## src/rtl/validador_pecas.sv

```systemverilog
// Piece placement validator for two square occupancy boards, with a registered cell query port.
// Optional per-board written-cell counters are enabled by defining VALIDADOR_CONTAGEM_EN.
module validador_pecas #(
  parameter int unsigned TAM_TAB = 10
) (
  input  logic       clk,
  input  logic       reset,
  input  logic       valida,
  input  logic [2:0] tipo,
  input  logic       jogador,
  input  logic [3:0] X1,
  input  logic [3:0] Y1,
  input  logic       direcao,
  input  logic [2:0] orientacao,
  input  logic       consulta_jogador,
  input  logic [3:0] consulta_x,
  input  logic [3:0] consulta_y,
  output logic       conflito,
  output logic       concluido,
  output logic       ocupado,
  output logic       consulta_celula
`ifdef VALIDADOR_CONTAGEM_EN
  ,
  output logic [6:0] celulas_j0,
  output logic [6:0] celulas_j1
`endif
);

  typedef enum logic [1:0] {StIdle, StCheck, StWrite, StDone} estado_t;

  estado_t estado_q, estado_d;
  logic       valida_q;
  logic [2:0] tipo_q;
  logic       jog_q;
  logic [3:0] x_q, y_q;
  logic       dir_q, esp_q;
  logic [2:0] k_q, k_d;
  logic       conflito_q, conflito_d;
  logic       consulta_q;
  // Boards are stored with a fixed 16-cell row stride; cells beyond TAM_TAB are never written.
  logic [255:0] mapa_q [2];

  logic [2:0] comprimento;
  logic       tipo_ok, inicio, escreve, ultima, fora, ocupada, desvio;
  logic [2:0] dx, dy;
  logic [4:0] cx, cy;
  logic [7:0] celula;
  logic       consulta_ok;
  logic       unused_ori;

  assign unused_ori = ^orientacao[2:1];

  always_comb begin
    comprimento = 3'd0;
    unique case (tipo_q)
      3'd0:    comprimento = 3'd1;
      3'd1:    comprimento = 3'd2;
      3'd2:    comprimento = 3'd3;
      3'd3:    comprimento = 3'd4;
      3'd4:    comprimento = 3'd5;
      default: comprimento = 3'd0;
    endcase
  end

  assign tipo_ok = (tipo_q <= 3'd4);
  assign ultima  = (k_q == comprimento - 3'd1);

  // Hidroaviao zig-zags across the axis: the middle cell steps off-line, mirrored by esp_q.
  assign desvio = (tipo_q == 3'd2) ? ((k_q == 3'd1) ^ esp_q) : 1'b0;
  assign dx     = dir_q ? {2'b00, desvio} : k_q;
  assign dy     = dir_q ? k_q : {2'b00, desvio};
  assign cx     = {1'b0, x_q} + {2'b00, dx};
  assign cy     = {1'b0, y_q} + {2'b00, dy};
  assign fora   = (cx >= 5'(TAM_TAB)) || (cy >= 5'(TAM_TAB));
  assign celula = {cy[3:0], cx[3:0]};
  assign ocupada = !fora && mapa_q[jog_q][celula];

  assign inicio = valida && !valida_q && (estado_q == StIdle);

  always_comb begin
    estado_d   = estado_q;
    k_d        = k_q;
    conflito_d = conflito_q;
    escreve    = 1'b0;
    unique case (estado_q)
      StIdle: begin
        if (inicio) begin
          estado_d = StCheck;
          k_d      = 3'd0;
        end
      end
      StCheck: begin
        if (!tipo_ok || fora || ocupada) begin
          estado_d   = StDone;
          conflito_d = 1'b1;
        end else if (ultima) begin
          estado_d = StWrite;
          k_d      = 3'd0;
        end else begin
          k_d = k_q + 3'd1;
        end
      end
      StWrite: begin
        escreve = 1'b1;
        if (ultima) begin
          estado_d   = StDone;
          conflito_d = 1'b0;
        end else begin
          k_d = k_q + 3'd1;
        end
      end
      StDone:  estado_d = StIdle;
      default: estado_d = StIdle;
    endcase
  end

  always_ff @(posedge clk or posedge reset) begin
    if (reset) begin
      estado_q   <= StIdle;
      valida_q   <= 1'b0;
      tipo_q     <= 3'd0;
      jog_q      <= 1'b0;
      x_q        <= 4'd0;
      y_q        <= 4'd0;
      dir_q      <= 1'b0;
      esp_q      <= 1'b0;
      k_q        <= 3'd0;
      conflito_q <= 1'b0;
    end else begin
      estado_q   <= estado_d;
      valida_q   <= valida;
      k_q        <= k_d;
      conflito_q <= conflito_d;
      if (inicio) begin
        tipo_q <= tipo;
        jog_q  <= jogador;
        x_q    <= X1;
        y_q    <= Y1;
        dir_q  <= direcao;
        esp_q  <= orientacao[0];
      end
    end
  end

  always_ff @(posedge clk or posedge reset) begin
    if (reset) begin
      mapa_q[0] <= '0;
      mapa_q[1] <= '0;
    end else if (escreve) begin
      mapa_q[jog_q][celula] <= 1'b1;
    end
  end

  assign consulta_ok = ({1'b0, consulta_x} < 5'(TAM_TAB)) && ({1'b0, consulta_y} < 5'(TAM_TAB));

  always_ff @(posedge clk or posedge reset) begin
    if (reset) begin
      consulta_q <= 1'b0;
    end else begin
      consulta_q <= consulta_ok && mapa_q[consulta_jogador][{consulta_y, consulta_x}];
    end
  end

`ifdef VALIDADOR_CONTAGEM_EN
  always_ff @(posedge clk or posedge reset) begin
    if (reset) begin
      celulas_j0 <= 7'd0;
      celulas_j1 <= 7'd0;
    end else if (escreve) begin
      if (jog_q) celulas_j1 <= celulas_j1 + 7'd1;
      else       celulas_j0 <= celulas_j0 + 7'd1;
    end
  end
`endif

  assign conflito        = conflito_q;
  assign concluido       = (estado_q == StDone);
  assign ocupado         = (estado_q != StIdle);
  assign consulta_celula = consulta_q;

endmodule

```

## config.mk

```make
export PLATFORM = ihp-sg13g2
export DESIGN_NAME = validador_pecas
export DESIGN_NICKNAME = d
export VERILOG_FILES = /design/src/rtl/validador_pecas.sv
export SDC_FILE = /design/constraint.sdc
export NUM_CORES = 1
export LEC_CHECK = 0
export BUFFER_PORTS_ARGS = -buffer_cell sg13g2_buf_1
export CAP_MARGIN = 20
export CORE_ASPECT_RATIO = 2
export CORE_UTILIZATION = 39
export CTS_CLUSTER_SIZE = 4
export DETAILED_ROUTE_END_ITERATION = 6
export PLACE_DENSITY = 0.68
export SYNTH_ARGS = -nofsm -noshare
export SYNTH_HDL_FRONTEND = slang
export SYNTH_SLANG_ARGS = --single-unit
```

## constraint.sdc

```tcl
create_clock -name clk -period 18.1 [get_ports clk]
set_input_delay 3.62 -clock clk [delete_from_list [all_inputs] [get_ports clk]]
set_output_delay 3.62 -clock clk [all_outputs]
set_load 0.1 [all_outputs]
```

* Yosys cells after proc, flatten, opt, wreduce, memory -nomap -nowiden *
Cells that the tools add are included.

operators by class
  add/subtract/negate cells = 4
  multiply operators = 0
  divide/modulo/power cells = 0
  magnitude comparators = 11
  equal/unequal tests = 15
  shifts and indexed selects = 0
  mux-type cells = 32
  bitwise gates (word level) = 4
  reductions and logical operators = 21

operators by type and width
  cell                                                                                 number
  256-bit two-way mux                                                                  7
  512-bit OR                                                                           1
  256-bit demux with 1-bit select                                                      1
  8-bit by 9-bit < comparator with 1-bit output, second input constant                 2
  3-bit two-way mux                                                                    6
  1-bit binary-select mux with 8-bit select                                            2
  3-bit one-hot mux with 5 select lines                                                1
  4-bit by 3-bit adder with 5-bit output                                               2
  5-bit by 4-bit greater-or-equal comparator with 1-bit output, second input constant  2
  2-bit != test, second input constant                                                 5
  3-bit one-hot mux with 3 select lines                                                1
  1-bit demux with 8-bit select                                                        1
  8-bit by 1-bit greater-or-equal comparator with 1-bit output, second input constant  1
  4-bit < comparator, second input constant                                            2
  2-bit two-way mux                                                                    4
  2-bit one-hot mux with 4 select lines                                                1
  1-bit logical AND                                                                    7
  1-bit two-way mux                                                                    7
  3-bit by 1-bit equality test with 1-bit output, second input constant                2
  3-bit by 2-bit equality test with 1-bit output, second input constant                2
  3-bit AND reduction                                                                  2
  2-bit equality test, second input constant                                           2
  2-bit greater-or-equal comparator, second input constant                             2
  1-bit NOT with 2-bit output                                                          2
  other kinds (17)                                                                     22

word-level totals
  register bits after elaboration = 534
  bits in latches = 0
  bits in writable memories = 0
  memory bits (read-only) = 0
  input port bits = 28
  output and inout port bits = 4
  word-level logic and storage cells = 100
  memories kept = 0

* Depth between registers and ports, before layout *
Gate-level depths: netlist of run 1.

  word-level depth = 12
  gate-level depth with buffers = 19
  depth with buffers taken out = 12

* Least setup slack after synthesis of run 1 *
No wires, ideal clock.

  path kind = in2reg
  start = in consulta_x[0]
  end = reg consulta_q (netlist: consulta_celula)
  library setup time = 117 ps
  arrival = 5219 ps
  data required time = 17983 ps
  setup slack = 12764 ps
  stages = 10
  buffers on the path = 4
  cells stage by stage = buf_2 -> buf_2 -> buf_1 -> buf_1 -> mux2_1 -> mux4_1 -> mux4_1 -> a22oi_1 -> o21ai_1 -> and2_1

between the ends
  cells in the longest elaborated chain, start to end = 3
  elaborated cells between the ends (all ways) = 5
  classes of those cells = order compare (1); mux (2); reduce/logical (2)

RTL lines
  element                                                                                 line      RTL
  start: declaration                                                                      16        input logic [3:0] consulta_x,
  1-bit binary-select mux with 8-bit select / 4-bit < comparator (equally long branches)  160, 154
  1-bit two-way mux (implied by the code) / 1-bit logical AND (equally long branches)     160, 154
  1-bit logical AND *                                                                     160       consulta_q <= consulta_ok && mapa_q[consulta_jogador][{consulta_y, consulta_x}];
  end signal: assignment                                                                  160
  end: declaration                                                                        39        logic consulta_q;

Every way passes the cells marked *; elsewhere a longest branch is shown, timed or not. The select of a mux whose other input is x is not followed.
A chain may end at the register's enable or synchronous reset.

* Final worst setup path of run 1 *
Same ends and word-level chain as after synthesis.

==> results of run 1 <==
path summary, 6_finish.rpt:
check / start / to / slack, ns / cells after the start
hold / removal: mapa_q[422] / mapa_q[422] / 0.28 / 1
hold reg to reg: mapa_q[422] / mapa_q[422] / 0.28 / 1
min in group asynchronous: reset / mapa_q[191] / 3.55 / 2
setup / recovery: consulta_x[0] / consulta_celula / 11.81 / 12
setup reg to reg: dir_q / k_q[1] / 13.92 / 15
max in group asynchronous: reset / mapa_q[413] / 12.51 / 10
Yosys cell counts, types with 2 or more instances:
master	instances	area [um^2]
dfrbpq_1	430	21100
a21o_1	418	5310
mux4_1	140	5330
buf_1	125	907
mux2_1	124	2250
a21oi_1	93	844
buf_2	85	771
o21ai_1	79	717
nand4_1	74	806
nor2_1	64	464
nand2_1	63	457
a22oi_1	52	564
nor2b_1	42	381
buf_4	33	479
buf_8	30	708
nor3_1	30	272
nand3_1	25	227
and2_1	24	218
nand2b_1	22	200
a221oi_1	20	290
and4_1	17	247
or3_1	15	191
inv_1	12	65.3
nor4_1	11	120
or2_1	7	63.5
nand3b_1	6	76.2
a21oi_2	5	72.6
nand2_2	5	54.4
nor4_2	5	109
xnor2_1	5	72.6
or4_1	4	58.1
xor2_1	3	43.5
and3_1	2	25.4
nor2_2	2	21.8
or2_2	2	21.8
flip-flops by register name, indices dropped and copies added (netlist names):
signal,cells
consulta_celula,1
valida_q,1
conflito,1
estado_q,2
dir_q,1
x_q,4
k_q,3
y_q,4
esp_q,1
jog_q,1
mapa_q,408
tipo_q,3
worst max-delay path, cell delays in order:
cell and delay, ns:
buf_1 0.30, buf_1 0.38, buf_1 0.32, buf_1 0.34, buf_1 0.38, mux4_1 0.33
mux2_1 0.13, mux4_1 0.19, mux4_1 0.25, a22oi_1 0.11, o21ai_1 0.08, and2_1 0.09
power by group through the flow:
stage | Clock (W) | Combinational [W] | Sequential [W]
after CTS | 0.00150 | 0.00152 | 0.00178
after global placement | 0 | 0.00148 | 0.00177
after detailed placement | 0 | 0.00151 | 0.00178
after global routing | 0.00154 | 0.00164 | 0.00180
after floorplan | 0 | 0.00122 | 0.00176
final | 0.00150 | 0.00155 | 0.00178
per-layer routing:
metal   vias to the layer above  GRT usage (%)  routed length [um]
Metal2                     9396           27.3               57700
Metal4                       26           2.71               13100
Metal1                     8731              -                   -
Metal5                        -         0.0202                 203
Metal3                     1181           11.8               35800
metrics by stage:
stage / cells / util, % / power, W / hold slack [ns] / area, um^2
detailed placement: 2177 / 39.3 / 0.00330 / 0.273 / 43400
CTS: 2315 / 44.9 / 0.00480 / 0.279 / 49600
finish: 2315 / 44.9 / 0.00483 / 0.277 / 49600
global route: 2315 / 44.9 / 0.00498 / 0.287 / 49600
global placement: 2177 / 39.3 / 0.00325 / 0.270 / 43400
floorplan: 2078 / - / 0.00298 / 0.263 / 43600
cells by family after synthesis:
family	count (synthesis)
buffers and inverters	287
DFF	430
AOI/OAI and AO/OA	667
and+or+nand+nor	422
xor gates and xnor gates	8
muxes	264
final cells by class:
| type | count | area share [%] |
|---|---|---|
| flip-flops and latches | 430 | 42.5 |
| multi-input cells | 1361 | 39.4 |
| repair buffers | 373 | 5.46 |
| clock inverters | 1 | 0.0146 |
| inverters | 13 | 0.146 |
| clock buffers | 137 | 12.5 |
==> impl_results.md, run 1 <==
- CTS tree: built
- Total Wirelength: between 100,000 and 150,000 um
- Vias per cell: 8.35
- PwrDens: 97.5 mW/mm^2
- Hold Buf Count CTS: 0
- Area of the multi-input gates: 0.0195 mm^2
- Skew final: 0.0125 ns
- Setup Fix Bufs, Post-CTS: 0
- Period utilization: 34.7%
- Synth cell types: 39
- WP data arrival: 6.53 ns
- Die Height: a little over 500 um
- Status: finished clean
- Mapped Area: 0.0436 mm^2
- Setup WS pre-CTS: 11.45 ns
- Num rows: approximately 120
- Critical path fanouts, max: 8
- Internal power: roughly 0.0034 W
- Slew headroom: 58.3%
- Final Max Slew Viols: 0
- I/O pins: 32
- # fillers: 6,080
- Via count: between 15k and 20k
- Post-synthesis simple-gate area fraction: a little under a tenth
- Die X: around 270 um
- F_max: 159 MHz
- CTS Buffer Depth: 4
- Hold Vio Cnt, Final: 0
- Post-DP HPWL: 80,500 um
- Commonest non-fill, non-tap cell in the layout: dfrbpq_1
- CORE AREA: about 0.11 mm^2
- Setup crit end kind: flip-flop
- Most frequent cells in the layout: dfrbpq_1, a21o_1, buf_1
- Largest net degree at the start of global routing: 9
- Switching Power: 0.00141 W
- Layout Nets: 2,340
- DRT antenna net count: 0
- Gr usage total: 10.0%
- Area Overhead vs Synth: 13.8%
- Initial core utilization: 39.5%
- Top_reg_cell synth: dfrbpq_1
- Min cycle time layout: 6.29 ns
- Mux contribution to synthesized area: about 17%
- Sequential area share after synthesis: around 48%
- First-pass DRT Iterations: 5
- DR iter-0 viols: 1,772
- Xor and xnor fraction of the mapped netlist area: less than 1%
- HP Class: flip-flop to flip-flop
- Largest family of logic cells by synthesized area: compound AO/OA/AOI/OAI gates
- Post-Synthesis Cells: about 2.1k
- Max-fanout violation count: 0
- Final worst-path setup slack: 11.81 ns
- Syn Area/Cell: approximately 21 um^2
- First-pass GRT wire length: ~160,000 um
- Max-cap viol count: 0
- Port-buffer cells: 29
- Clock Tree Root: buf_16
- Setup TNS: 0 ns
- Yosys reg bits: 430
- Quantity of gates resized following cts: 0
- VDD IR max: between 1.5 and 2 mV
- CTS Buf Count: 133
- Post-Syn Nets: about 2.1k
- Clock power frac: 31.1%
- Post-route DRC: 0
- Vias in the first global route: around 19k
- Compound-Gate Fraction of Synth Area: 17.9%
- Tap cells: 0
- Avg WL per Cell: 46.1 um
- Total grt overflow: 0
- Die area: 0.138 mm^2
- Crit Path Class: input port to flip-flop
- Worst-skew pair later-pin latency: 0.36 ns
- Worst Tran Pin Value: 1.05 ns
- Clock transition at path regs: ~0.02 ns
- Initial antenna violation count: 0
- Flop pwr share: 36.8%
- Register area: 0.0211 mm^2
- RD Place Congestion: 0.519
- Final setup vio count: 0
- Synth warnings: 1
- Critical path required time: approximately 18 ns
- Share of post-route cells with drive strength above 1: under 10%
- Sink Count: 430
- Ant diodes: 0
- CTS H-tree lvls: 4
- Logic pwr share: 32.1%
- Unrepaired setup endpoints after global routing: false
- Sw Ratio: between 20 and 30%
- Startpoint types: input port
- Leakage: 4190 nW
(Power assumes the default switching activity.)
==> run 2: changes to the inputs <==
ABC_AREA = 1   (was not set)
PLACE_DENSITY = 0.67   (was 0.68)
clock period = 5.8 ns   (was 18.1 ns; I/O delays follow)
==> run 2 against run 1 <==
  * The run now ends with fanout limit unresolved
  * Utilization up 1.5 points
  * Via count up 37%
  * Register-to-register slack worse by 12 ns
  * Critical path type is now flip-flop to flip-flop
==> impl_results.md, run 2 <==
- Status: complete, but fails checks (was finished clean)
- Failing checks: fanout limit
- Metal2 wire length: 66,200 um (was 57,700 um)
- Top_reg_cell synth: dfrbpq_1 (unchanged)
- Critical path fanouts, max: 8 (unchanged)
- Die area: 0.155 mm^2 (was 0.138 mm^2)
- Ant diodes: 0 (unchanged)
- Most frequent cells in the layout: o21ai_1, nand2_1, inv_1 (was dfrbpq_1, a21o_1, buf_1)
- Syn Area/Cell: 13.8 um^2 (was 21.0 um^2)
- Routed Metal4 length: 14,000 um (was 13,100 um)
- Initial core utilization: 39.4% (was 39.5%)
- Max-fanout violation count: 1 (was 0)
- Die Height: 539 um (was 508 um)
- Port-buffer cells: 29 (unchanged)
- Worst reg2reg path endpoint: k_q[2] (was k_q[1])
- Share of post-route cells with drive strength above 1: 7.04% (was 6.91%)
- Leakage: 4570 nW (was 4190 nW)
- Number of cells on the critical path: 26 (was 12)
- Skew final: 0.0162 ns (was 0.0125 ns)
- Most numerous cell on the critical path: nand2_2 (was buf_1)
- Largest register FFs: 472 (was 408)
- VDD IR max: 11.9 mV (was 1.62 mV)
- Largest area contributor in the netlist: dfrbpq_1 (unchanged)
- CTS Buffer Depth: 4 (unchanged)
- Worst r2r src: k_q[0] (was dir_q)
- Total grt overflow: 0 (unchanged)
- Post-Syn Nets: 3,616 (was 2,106)
- Unrepaired setup endpoints after global routing: false (unchanged)
- Post-route DRC: 0 (unchanged)
- Setup Fix Bufs, Post-CTS: 0 (unchanged)
- Hold Vio Cnt, Final: 0 (unchanged)
- I/O pins: 32 (unchanged)
- Hold Path End: mapa_q[215] (was mapa_q[422])
- Quantity of gates resized following cts: 0 (unchanged)
- Commonest non-fill, non-tap cell in the layout: o21ai_1 (was dfrbpq_1)
- Worst path top cell family by delay: simple AND/OR/NAND/NOR gates (was buffers and inverters)
- Tap cells: 0 (unchanged)
- Vias per cell: 6.72 (was 8.35)
- Clock Tree Root: buf_16 (unchanged)
- First-pass GRT wire length: 188,000 um (was 156,000 um)
- Sink Count: 494 (was 430)
- Total Wirelength: 127,000 um (was 107,000 um)
- Max-cap viol count: 0 (unchanged)
- Clock transition at path regs: 0.02 ns (about the same)
- CP max stage cell: buf_1 (unchanged)
- WP data arrival: 3.80 ns (was 6.53 ns)
- Crit Path Class: flip-flop to flip-flop (was input port to flip-flop)
- Mapped Area: 0.0495 mm^2 (was 0.0436 mm^2)
- Sequential area share after synthesis: 48.9% (was 48.3%)
- F_max: 283 MHz
- Synth warnings: 1 (unchanged)
- WHS Path Cells: 2 (was 1)
- Synth cell count leaders: o21ai_1, nand2_1, inv_1 (was dfrbpq_1, a21o_1, mux4_1)
- Via count: 26.5k (was 19.3k)
- Final worst-path setup slack: 2.27 ns (was 11.81 ns)
- Num rows: 132 (was 124)
- CTS tree: built (unchanged)
- HP Start: mapa_q[215] (was mapa_q[422])
- Setup crit end kind: flip-flop (unchanged)
- Vias in the first global route: 24.4k (was 18.7k)
- Synth cell types: 31 (was 39)
- HP Class: flip-flop to flip-flop (unchanged)
- Buf/Inv on CP: 5 (unchanged)
- DRT antenna net count: 0 (unchanged)
- Setup WS pre-CTS: 2.28 ns (was 11.45 ns)
- Hold Buf Count CTS: 0 (unchanged)
- Post-DP HPWL: 94,300 um (was 80,500 um)
- Slew headroom: 63.3% (was 58.3%)
- Die X: 287 um (was 271 um)
- Largest net degree at the start of global routing: 17 (was 9)
- Initial antenna violation count: 0 (unchanged)
- Worst-skew pair later-pin latency: 0.39 ns (was 0.36 ns)
- R2r worst-path depth: 26 (was 15)
- Synth area leaders: dfrbpq_1, o21ai_1, nand2_1 (was dfrbpq_1, mux4_1, a21o_1)
- Routed Metal3 length: 46,600 um (was 35,800 um)
- PwrDens: 280 mW/mm^2 (was 97.5 mW/mm^2)
- Area share of the largest cell type after synthesis: 48.9% (was 48.3%)
- Worst Tran Pin Value: 0.919 ns (was 1.05 ns)
- Largest Register: mapa_q (unchanged)
- Layout Nets: 3,973 (was 2,340)
- RD Place Congestion: 0.484 (was 0.519)
- Post-Synthesis Cells: 3,588 (was 2,078)
- Yosys reg bits: 494 (was 430)
- Min cycle time layout: 3.53 ns
- Period utilization: 60.9%
- Setup TNS: 0 ns (unchanged)
- Final Max Slew Viols: 0 (unchanged)
- Max incr delay on CP: 0.31 ns (was 0.38 ns)
- Critical path required time: 6.06 ns (was 18.34 ns)
- Final setup vio count: 0 (unchanged)
- Avg WL per Cell: 32.2 um (was 46.1 um)
- Gr usage total: 10.7% (was 10.0%)
- DR iter-0 viols: 2,458 (was 1,772)
- Area Overhead vs Synth: 17.7% (was 13.8%)
- First-pass DRT Iterations: 5 (unchanged)
- CORE AREA: 0.125 mm^2 (was 0.110 mm^2)
- Biggest regs: mapa_q: 472 flops, x_q: 4 flops, y_q: 4 flops (was mapa_q: 408 flops, x_q: 4 flops, y_q: 4 flops)
- CTS H-tree lvls: 5 (was 4)
- Flop-to-flop setup slack: 2.27 ns (was 13.92 ns)
- Most frequent cell after synthesis: o21ai_1 (was dfrbpq_1)
- Startpoint types: flip-flop (was input port)
- CTS Buf Count: 173 (was 133)
==> run 2: cell types whose count changed after synthesis, moves of 64 or more <==
cell	before	now
nor2b_1	42	109
mux2_1	124	6
mux4_1	140	0
o21ai_1	79	850
nor2_1	64	164
a21oi_1	93	165
inv_1	12	511
nand2_1	63	616
buf_1	125	190
dfrbpq_1	430	494
nand3_1	25	237
a21o_1	418	19
==> run 2: how the worst max path moves through the flow <==
stage / start / endpoint
floorplan: reset / conflito
global placement: consulta_x[1] / consulta_celula
detailed placement: k_q[0] / k_q[0]
CTS: k_q[0] / k_q[0]
global route: k_q[0] / k_q[0]
finish: k_q[0] / k_q[2]
==> run 2: routing by layer <==
| layer | share of wire [%] | track usage [%] | vias up |
|---|---|---|---|
| Metal5 | 0.17 | 0 | - |
| Metal2 | 52 | 29.3 | 12300 |
| Metal4 | 11 | 1.13 | 21 |
| Metal3 | 37 | 13.9 | 1519 |
| Metal1 | - | - | 12700 |
==> run 2: per-stage QoR <==
step	hold WS, ns	area, um^2	cells	total power (W)	utilization, %
4_1_cts	0.280	58300	3948	0.0163	46.4
5_1_grt	0.292	58300	3948	0.0169	46.4
3_5_place_dp	0.273	50200	3770	0.0103	40.0
6_report	0.279	58300	3948	0.0163	46.4
2_1_floorplan	0.260	49500	3588	0.00907	-
3_3_place_gp	0.268	50200	3770	0.0102	40.0
==> run 2: worst reg2reg max path, stage by stage, from the launching register on <==
cell and delay (ns):
dfrbpq_1 0.30, inv_8 0.06, nor2_2 0.08, nand2_2 0.06, nand2_2 0.04, nand3_1 0.13, nand2_2 0.07, nand3_1 0.21
nand3_1 0.12, buf_1 0.23, buf_1 0.31, buf_1 0.27, buf_1 0.24, nor2_1 0.07, nor2_1 0.06, nand3_1 0.15
nor2b_1 0.11, nor2_1 0.07, a21oi_1 0.12, nor2_2 0.14, nand2_2 0.07, nor2_2 0.14, nand2_2 0.09, nand2_2 0.08
nand2_2 0.10, nand2_2 0.05, nand2_2 0.04
==> run 2: layout make-up <==
type                            instances  area (um^2)
Multi-Input combinational cell       2293        19800
Timing Repair Buffer                  456         3310
Clock inverter                          1         7.26
Inverter                              527         2920
Clock buffer                          177         8030
Sequential cell                       494        24200
Fill cell                            7436        67200
==> run 2: cells by family after synthesis <==
family	synth area share (%)
and+or+nand+nor	20.2
xor gates and xnor gates	0.293
DFF	48.9
AOI/OAI and AO/OA	19.3
buffers and inverters	11.1
muxes	0.220
==> run 2: report_power, final <==
group	internal (W)	switching [W]	total, W
registers	0.00599	0.000327	0.00631
logic	0.00102	0.00300	0.00402
clock network	0.00442	0.00155	0.00598
total	0.0114	0.00488	0.0163
